<file path="src/rtl/alpha_feed_pkg.sv">
// Shared constants and state encoding for the alpha operand feeder.
package alpha_feed_pkg;

    localparam int unsigned ORDER_DEFAULT  = 12;
    localparam int unsigned DATA_W_DEFAULT = 32;
    localparam int unsigned ADDR_W_DEFAULT = 4;

    localparam logic [31:0] FP_ONE = 32'h3F80_0000;

    typedef enum logic [1:0] {
        S_IDLE      = 2'd0,
        S_ISSUE     = 2'd1,
        S_WAIT_DONE = 2'd2
    } state_t;

endpackage

</file>
<file path="src/rtl/operand_bank.sv">
// Register file of DEPTH words: one write port, two combinational read ports.
// Word 0 can be replaced by a constant with no storage behind it.
module operand_bank #(
    parameter int unsigned       DEPTH      = 13,
    parameter int unsigned       DATA_W     = 32,
    parameter int unsigned       ADDR_W     = 4,
    parameter bit                CONST0_EN  = 1'b0,
    parameter logic [DATA_W-1:0] CONST0_VAL = '0
) (
    input  logic              clk,
    input  logic              rst_n,
    input  logic              en,
    input  logic              wr,
    input  logic [ADDR_W-1:0] waddr,
    input  logic [DATA_W-1:0] wdata,
    input  logic [ADDR_W-1:0] raddr_a,
    input  logic [ADDR_W-1:0] raddr_b,
    output logic [DATA_W-1:0] rdata_a_c,
    output logic [DATA_W-1:0] rdata_b_c
);

    localparam int unsigned SLOTS = 1 << ADDR_W;

    // Slots beyond DEPTH read as zero, so any address is safe to read.
    logic [DATA_W-1:0] words [SLOTS];

    for (genvar k = 0; k < SLOTS; k++) begin : g_word
        if (k >= DEPTH) begin : g_none
            assign words[k] = '0;
        end else if (CONST0_EN && (k == 0)) begin : g_const
            assign words[k] = CONST0_VAL;
        end else begin : g_reg
            logic [DATA_W-1:0] q;
            always_ff @(posedge clk or negedge rst_n) begin
                if (!rst_n) begin
                    q <= '0;
                end else if (en && wr && (waddr == ADDR_W'(k))) begin
                    q <= wdata;
                end
            end
            assign words[k] = q;
        end
    end

    assign rdata_a_c = words[raddr_a];
    assign rdata_b_c = words[raddr_b];

endmodule

</file>
<file path="src/rtl/alpha_operand_feeder.sv">
// Streams model/ACF operand pairs (two products per beat) for the alpha accumulator.
// Optional: define FEED_UNITY_MODEL0_EN to make model[0] a read-only 1.0.
module alpha_operand_feeder
    import alpha_feed_pkg::*;
#(
    parameter int unsigned ORDER  = ORDER_DEFAULT,
    parameter int unsigned DATA_W = DATA_W_DEFAULT,
    parameter int unsigned ADDR_W = ADDR_W_DEFAULT
) (
    input  logic              iClock,
    input  logic              iResetN,
    input  logic              iEnable,
    input  logic              iACFWrite,
    input  logic [ADDR_W-1:0] iACFAddr,
    input  logic [DATA_W-1:0] iACFData,
    input  logic              iModelWrite,
    input  logic [ADDR_W-1:0] iModelAddr,
    input  logic [DATA_W-1:0] iModelData,
    input  logic              iStart,
    input  logic [3:0]        iM,
    input  logic              iCalcDone,
    output logic [DATA_W-1:0] oACF1,
    output logic [DATA_W-1:0] oACF2,
    output logic [DATA_W-1:0] oModel1,
    output logic [DATA_W-1:0] oModel2,
    output logic              oValid,
    output logic [3:0]        oM,
    output logic              oBusy,
    output logic              oDone,
    output logic              oError
);

    localparam int unsigned IW = ADDR_W + 1;

`ifdef FEED_UNITY_MODEL0_EN
    localparam bit UNITY0 = 1'b1;
`else
    localparam bit UNITY0 = 1'b0;
`endif

    state_t            state, state_nx;
    logic [ADDR_W-1:0] beat, beat_nx;
    logic [3:0]        m_nx;
    logic              done_nx, error_nx, load_c;
    logic [ADDR_W-1:0] rd_beat_c;
    logic [3:0]        rd_m_c;

    logic [IW-1:0]     two_j_c, m_w_c;
    logic              pair_c, last_c, start_ok_c;
    logic [DATA_W-1:0] acf_a_c, acf_b_c, model_a_c, model_b_c;

    // Beat j pairs sum terms 2j and 2j+1; the second exists only while 2j+1 < m.
    assign two_j_c    = IW'(rd_beat_c) << 1;
    assign m_w_c      = IW'(rd_m_c);
    assign pair_c     = (two_j_c + IW'(2)) <= m_w_c;
    assign last_c     = ((IW'(beat) << 1) + IW'(2)) >= IW'(oM);
    assign start_ok_c = (iM != 4'd0) && (32'(iM) <= ORDER);

    operand_bank #(
        .DEPTH(ORDER + 1), .DATA_W(DATA_W), .ADDR_W(ADDR_W),
        .CONST0_EN(1'b0), .CONST0_VAL('0)
    ) u_acf_bank (
        .clk(iClock), .rst_n(iResetN), .en(iEnable),
        .wr(iACFWrite), .waddr(iACFAddr), .wdata(iACFData),
        .raddr_a(ADDR_W'(m_w_c - two_j_c)),
        .raddr_b(ADDR_W'(m_w_c - two_j_c - IW'(1))),
        .rdata_a_c(acf_a_c), .rdata_b_c(acf_b_c)
    );

    operand_bank #(
        .DEPTH(ORDER + 1), .DATA_W(DATA_W), .ADDR_W(ADDR_W),
        .CONST0_EN(UNITY0), .CONST0_VAL(DATA_W'(FP_ONE))
    ) u_model_bank (
        .clk(iClock), .rst_n(iResetN), .en(iEnable),
        .wr(iModelWrite), .waddr(iModelAddr), .wdata(iModelData),
        .raddr_a(ADDR_W'(two_j_c)),
        .raddr_b(ADDR_W'(two_j_c + IW'(1))),
        .rdata_a_c(model_a_c), .rdata_b_c(model_b_c)
    );

    // Next state; rd_* select which beat is read for the next registered output.
    always_comb begin
        state_nx  = state;
        beat_nx   = beat;
        m_nx      = oM;
        done_nx   = 1'b0;
        error_nx  = 1'b0;
        load_c    = 1'b0;
        rd_beat_c = beat + ADDR_W'(1);
        rd_m_c    = oM;
        unique case (state)
            S_IDLE: begin
                if (iStart) begin
                    if (start_ok_c) begin
                        state_nx  = S_ISSUE;
                        beat_nx   = '0;
                        m_nx      = iM;
                        rd_beat_c = '0;
                        rd_m_c    = iM;
                        load_c    = 1'b1;
                    end else begin
                        error_nx = 1'b1;
                    end
                end
            end
            S_ISSUE: begin
                if (last_c) begin
                    state_nx = S_WAIT_DONE;
                end else begin
                    beat_nx = beat + ADDR_W'(1);
                    load_c  = 1'b1;
                end
            end
            S_WAIT_DONE: begin
                if (iCalcDone) begin
                    done_nx  = 1'b1;
                    state_nx = S_IDLE;
                end
            end
            default: state_nx = S_IDLE;
        endcase
    end

    always_ff @(posedge iClock or negedge iResetN) begin
        if (!iResetN) begin
            state   <= S_IDLE;
            beat    <= '0;
            oM      <= '0;
            oValid  <= 1'b0;
            oBusy   <= 1'b0;
            oDone   <= 1'b0;
            oError  <= 1'b0;
            oModel1 <= '0;
            oACF2   <= '0;
            oModel2 <= '0;
            oACF1   <= '0;
        end else if (iEnable) begin
            state   <= state_nx;
            beat    <= beat_nx;
            oM      <= m_nx;
            oValid  <= load_c;
            oBusy   <= (state_nx != S_IDLE);
            oDone   <= done_nx;
            oError  <= error_nx;
            oModel1 <= load_c ? model_a_c : '0;
            oACF2   <= load_c ? acf_a_c : '0;
            oModel2 <= (load_c && pair_c) ? model_b_c : '0;
            oACF1   <= (load_c && pair_c) ? acf_b_c : '0;
        end
    end

endmodule

</file>
<file path="config.mk">
export PLATFORM = ihp-sg13g2
export DESIGN_NAME = alpha_operand_feeder
export DESIGN_NICKNAME = d
export VERILOG_FILES = /design/src/rtl/alpha_feed_pkg.sv /design/src/rtl/operand_bank.sv /design/src/rtl/alpha_operand_feeder.sv
export SDC_FILE = /design/constraint.sdc
export NUM_CORES = 2
export LEC_CHECK = 0
export ABC_CLOCK_PERIOD_IN_PS = 5200
export BUFFER_PORTS_ARGS = -buffer_cell sg13g2_buf_2
export CORE_MARGIN = 35
export CORE_UTILIZATION = 60
export DETAILED_ROUTE_END_ITERATION = 8
export GPL_TIMING_DRIVEN = 0
export HOLD_SLACK_MARGIN = 0.06
export PLACE_DENSITY = 0.88
export SETUP_SLACK_MARGIN = 0.2
export SLEW_MARGIN = 40
export SYNTH_ARGS = -nofsm -noshare
export SYNTH_HDL_FRONTEND = slang
export SYNTH_SLANG_ARGS = --single-unit
</file>
<file path="constraint.sdc">
create_clock -name iClock -period 5.2 [get_ports iClock]
set_clock_uncertainty 0.15 [all_clocks]
set_input_delay 0.52 -clock iClock [delete_from_list [all_inputs] [get_ports iClock]]
set_output_delay 0.52 -clock iClock [all_outputs]
set_load 0.005 [all_outputs]
</file>
==> results by group <==
Route
  – Final ANT Viol Nets: 0
  – Routed WL: 252000 um
  – DRC: 0
  – WL Metal3: 104000 um
  – Wire per inst: 50.4 um
  – DR WL Metal4: 32800 um
  – Wire length on Metal2: 112000 um
  – Total number of vias: 41400
  – Highest metal used: Metal5
  – First DRT Iteration DRCs: 4869
  – DR pass1 iterations: 5
  – Via density: 8.28

Hold path
  – Number of stages on the worst hold path: 2
  – Hold Startpoint: oModel2[23]$_DFFE_PN0P_
  – Hold Path End: oModel2[23]$_DFFE_PN0P_
  – Worst Hold Class: reg2reg

Clock tree
  – Worst-path clk slew: 0.02 ns
  – Post-cts hold buffer count: 0
  – Post-CTS Resized: 0
  – Buffer count from post-CTS setup fixing: 0
  – Clk root buf: buf_16
  – # clock sinks: 973
  – H-tree depth: 5
  – Clock latency on the worst-skew pair: 0.40 ns
  – CTS max path bufs: 4
  – TritonCTS buffer count: 171
  – Clock tree from TritonCTS: built

Synth
  – Syn nets: 4233
  – Synthesized area: 0.0890 mm^2
  – Top post-synthesis cells by area: dfrbpq_1 54%, mux2_1 22%, mux4_1 4.1%
  – Yosys cell types: 34
  – Most frequent cell after synthesis: mux2_1
  – Commonest cells in the netlist: 1060 x mux2_1, 973 x dfrbpq_1, 347 x buf_1, 306 x o21ai_1, 301 x nand2_1
  – Top_reg_cell synth: dfrbpq_1
  – Post-synth top area share: 0.536
  – Largest area contributor in the netlist: dfrbpq_1
  – Synth Instances: 4150
  – Seq cells post-synth: 973
  – Sequential share of the synthesized area: 0.536
  – Synth Area per Inst: 21.4 um^2
  – Synth Warn #: 1

Die
  – Floorplan row count: 101
  – Top-level port count: 219
  – CORE AREA: 0.147 mm^2
  – Die area: 0.207 mm^2
  – Die W: 455 um
  – Die H: 455 um
  – Initial Util: 0.606
  – N_taps: 0

Layout
  – Nets: 5071
  – Area Growth Syn to Fin: 14.8%
  – Footprint of the multi-input gates: 0.0360 mm^2
  – Post-layout instance area: 0.102 mm^2
  – Share of cells above drive strength 1: 0.0959
  – Layout Cells excl Fill: 4997
  – FF+latch area: 0.0477 mm^2
  – Number of fill cells: 5562

Placed design
  – Number of placed cells counting well taps: 4815
  – Post-DP HPWL: 183000 um
  – Worst slack, placed: 1.85 ns
  – I/O Buffers: 142
  – GP Congestion: 0.527
  – Placed Area: 0.0941 mm^2

Timing
  – Minimum clock period: 3.11 ns
  – Final hold violation count: 0
  – Slew margin rel.: 0.771
  – Crit share post-route: 0.598
  – FMAX: 322 MHz
  – RSZ-0062 raised after global routing: no
  – Slew Limit Fails: 0
  – Slew at the pin closest to its max-slew limit: 0.575 ns
  – Setup TNS: 0 ns
  – Max-fanout violation count: 1
  – Setup violations, final: 0
  – Post-route setup slack: 2.09 ns

Outcome
  – Status: finished with violations
  – Failing checks: max-fanout violations

Global routing
  – Pin count of the biggest net entering global routing: 17
  – Initial antenna violation count: 5
  – Grt total ovfl: 0
  – First-pass GRT wire length: 354000 um
  – Tot GR Track Use: 0.151
  – Vias in the first global route: 39300

Critical path
  – Crit end category: register
  – Worst Setup Start Kind: primary input
  – RR Startpoint: beat[0]$_DFFE_PN0P_
  – CP arrival: 3.22 ns
  – Crit Path Class: in2reg
  – Worst R2R End: oACF1[1]$_DFFE_PN0P_
  – Crit Path Max Fanout: 8
  – Reg2Reg Depth: 16
  – Reg2Reg Setup Slack: 2.19 ns
  – Worst Path Required: 5.31 ns

Power
  – Comb pwr share: 0.347
  – Maximum vdd drop: 11.8 mV
  – Clock power frac: 0.237
  – Total leakage power: 3750 nW
  – Cell area power density: 307 mW/mm^2
  – Sequential power share: 0.417
  – P_int: 0.0224 W
  – Net switching power: 0.00903 W
  – Switching part of the total: 0.288

Flow run
  – # Max-Cap Violations: 0
[layout by cell type (no fill, tap or decap), drive strengths merged]
| cell type | count |
|---|---|
| a21o | 69 |
| a21oi | 73 |
| a221oi | 37 |
| a22oi | 260 |
| and2 | 8 |
| and3 | 4 |
| and4 | 2 |
| antennanp | 4 |
| buf | 1343 |
| dfrbpq | 973 |
| inv | 138 |
| mux2 | 1060 |
| mux4 | 96 |
| nand2 | 302 |
| nand2b | 45 |
| nand3 | 100 |
| nand3b | 6 |
| nand4 | 7 |
| nor2 | 22 |
| nor2b | 73 |
| nor3 | 13 |
| nor4 | 6 |
| o21ai | 306 |
| or2 | 32 |
| or3 | 6 |
| or4 | 1 |
| xnor2 | 10 |
| xor2 | 1 |
[layout make-up]
class	count	share of cell area
sequential	973	0.467
multi-input combinational	2539	0.352
clock buffer	178	0.0788
timing repair buffer	665	0.0498
buffer	500	0.0453
inverter	138	0.00735
antenna	4	0.000213
[critical path: stages]
cell and delay [ns]:
buf_4 0.07, nor2_2 0.12, mux2_1 0.21, buf_8 0.08, buf_1 0.13, nand3_1 0.08
buf_4 0.14, and4_1 0.16, buf_2 0.10, nor2b_2 0.11, xnor2_1 0.11, buf_8 0.12
buf_1 0.42, buf_16 0.19, buf_1 0.30, a21oi_1 0.22, o21ai_1 0.13
[cells by family (layout without fill, tap and decap cells)]
group                  Yosys count  count (layout)  synth area share
AO/OA/AOI/OAI                  745             745            0.0862
XOR/XNOR                        11              11           0.00179
buffers and inverters          638            1481            0.0604
flip-flops                     973             973             0.536
multiplexers                  1156            1156             0.257
other                            0               4                 0
AND/OR/NAND/NOR                627             627            0.0587
[power by group through the flow]
| stage | sequential, W | combinational (W) | clock, W |
|---|---|---|---|
| floorplan | 0.0128 | 0.00683 | 0 |
| global placement | 0.0135 | 0.00936 | 0 |
| detailed placement | 0.0131 | 0.0103 | 0 |
| CTS | 0.0130 | 0.0106 | 0.00734 |
| global route | 0.0132 | 0.0113 | 0.00761 |
| finish | 0.0131 | 0.0109 | 0.00743 |
[worst max-delay path by stage]
stage | from | end | slack, ns | cells past startpoint
floorplan | iM[3] | oACF2[6]$_DFFE_PN0P_ | 3.03 | 14
global placement | iResetN | u_model_bank.g_word[5].g_reg.q[24]$_DFFE_PN0P_ | -7.50 | 1
detailed placement | iM[0] | oACF1[27]$_DFFE_PN0P_ | 1.85 | 17
CTS | iM[0] | oACF1[29]$_DFFE_PN0P_ | 2.27 | 17
global route | iM[0] | oACF1[29]$_DFFE_PN0P_ | 2.15 | 17
finish | iM[0] | oACF1[1]$_DFFE_PN0P_ | 2.09 | 17
[metrics by stage]
stage	hold WS [ns]	total power, W	utilization
6_report	0.134	0.0314	0.695
5_1_grt	0.0954	0.0321	0.695
4_1_cts	0.0807	0.0310	0.695
3_5_place_dp	0.131	0.0234	0.640
3_3_place_gp	0.127	0.0228	0.614
2_1_floorplan	0.125	0.0196	-
[per-layer routing]
metal | GRT usage | vias to the layer above
Metal5 | 0.00341 | -
Metal4 | 0.0307 | 214
Metal3 | 0.223 | 3670
Metal2 | 0.360 | 20100
Metal1 | - | 17400
[flip-flops by register name, indices dropped and copies added (netlist names)]
name	cells
oModel2	32
oModel1	32
oACF2	32
state	2
oACF1	32
u_model_bank.g_word.g_reg.q	416
u_acf_bank.g_word.g_reg.q	416
oDone	1
oBusy	1
oError	1
oM	4
beat	4
No activity file was read; power rests on OpenSTA's default activity.
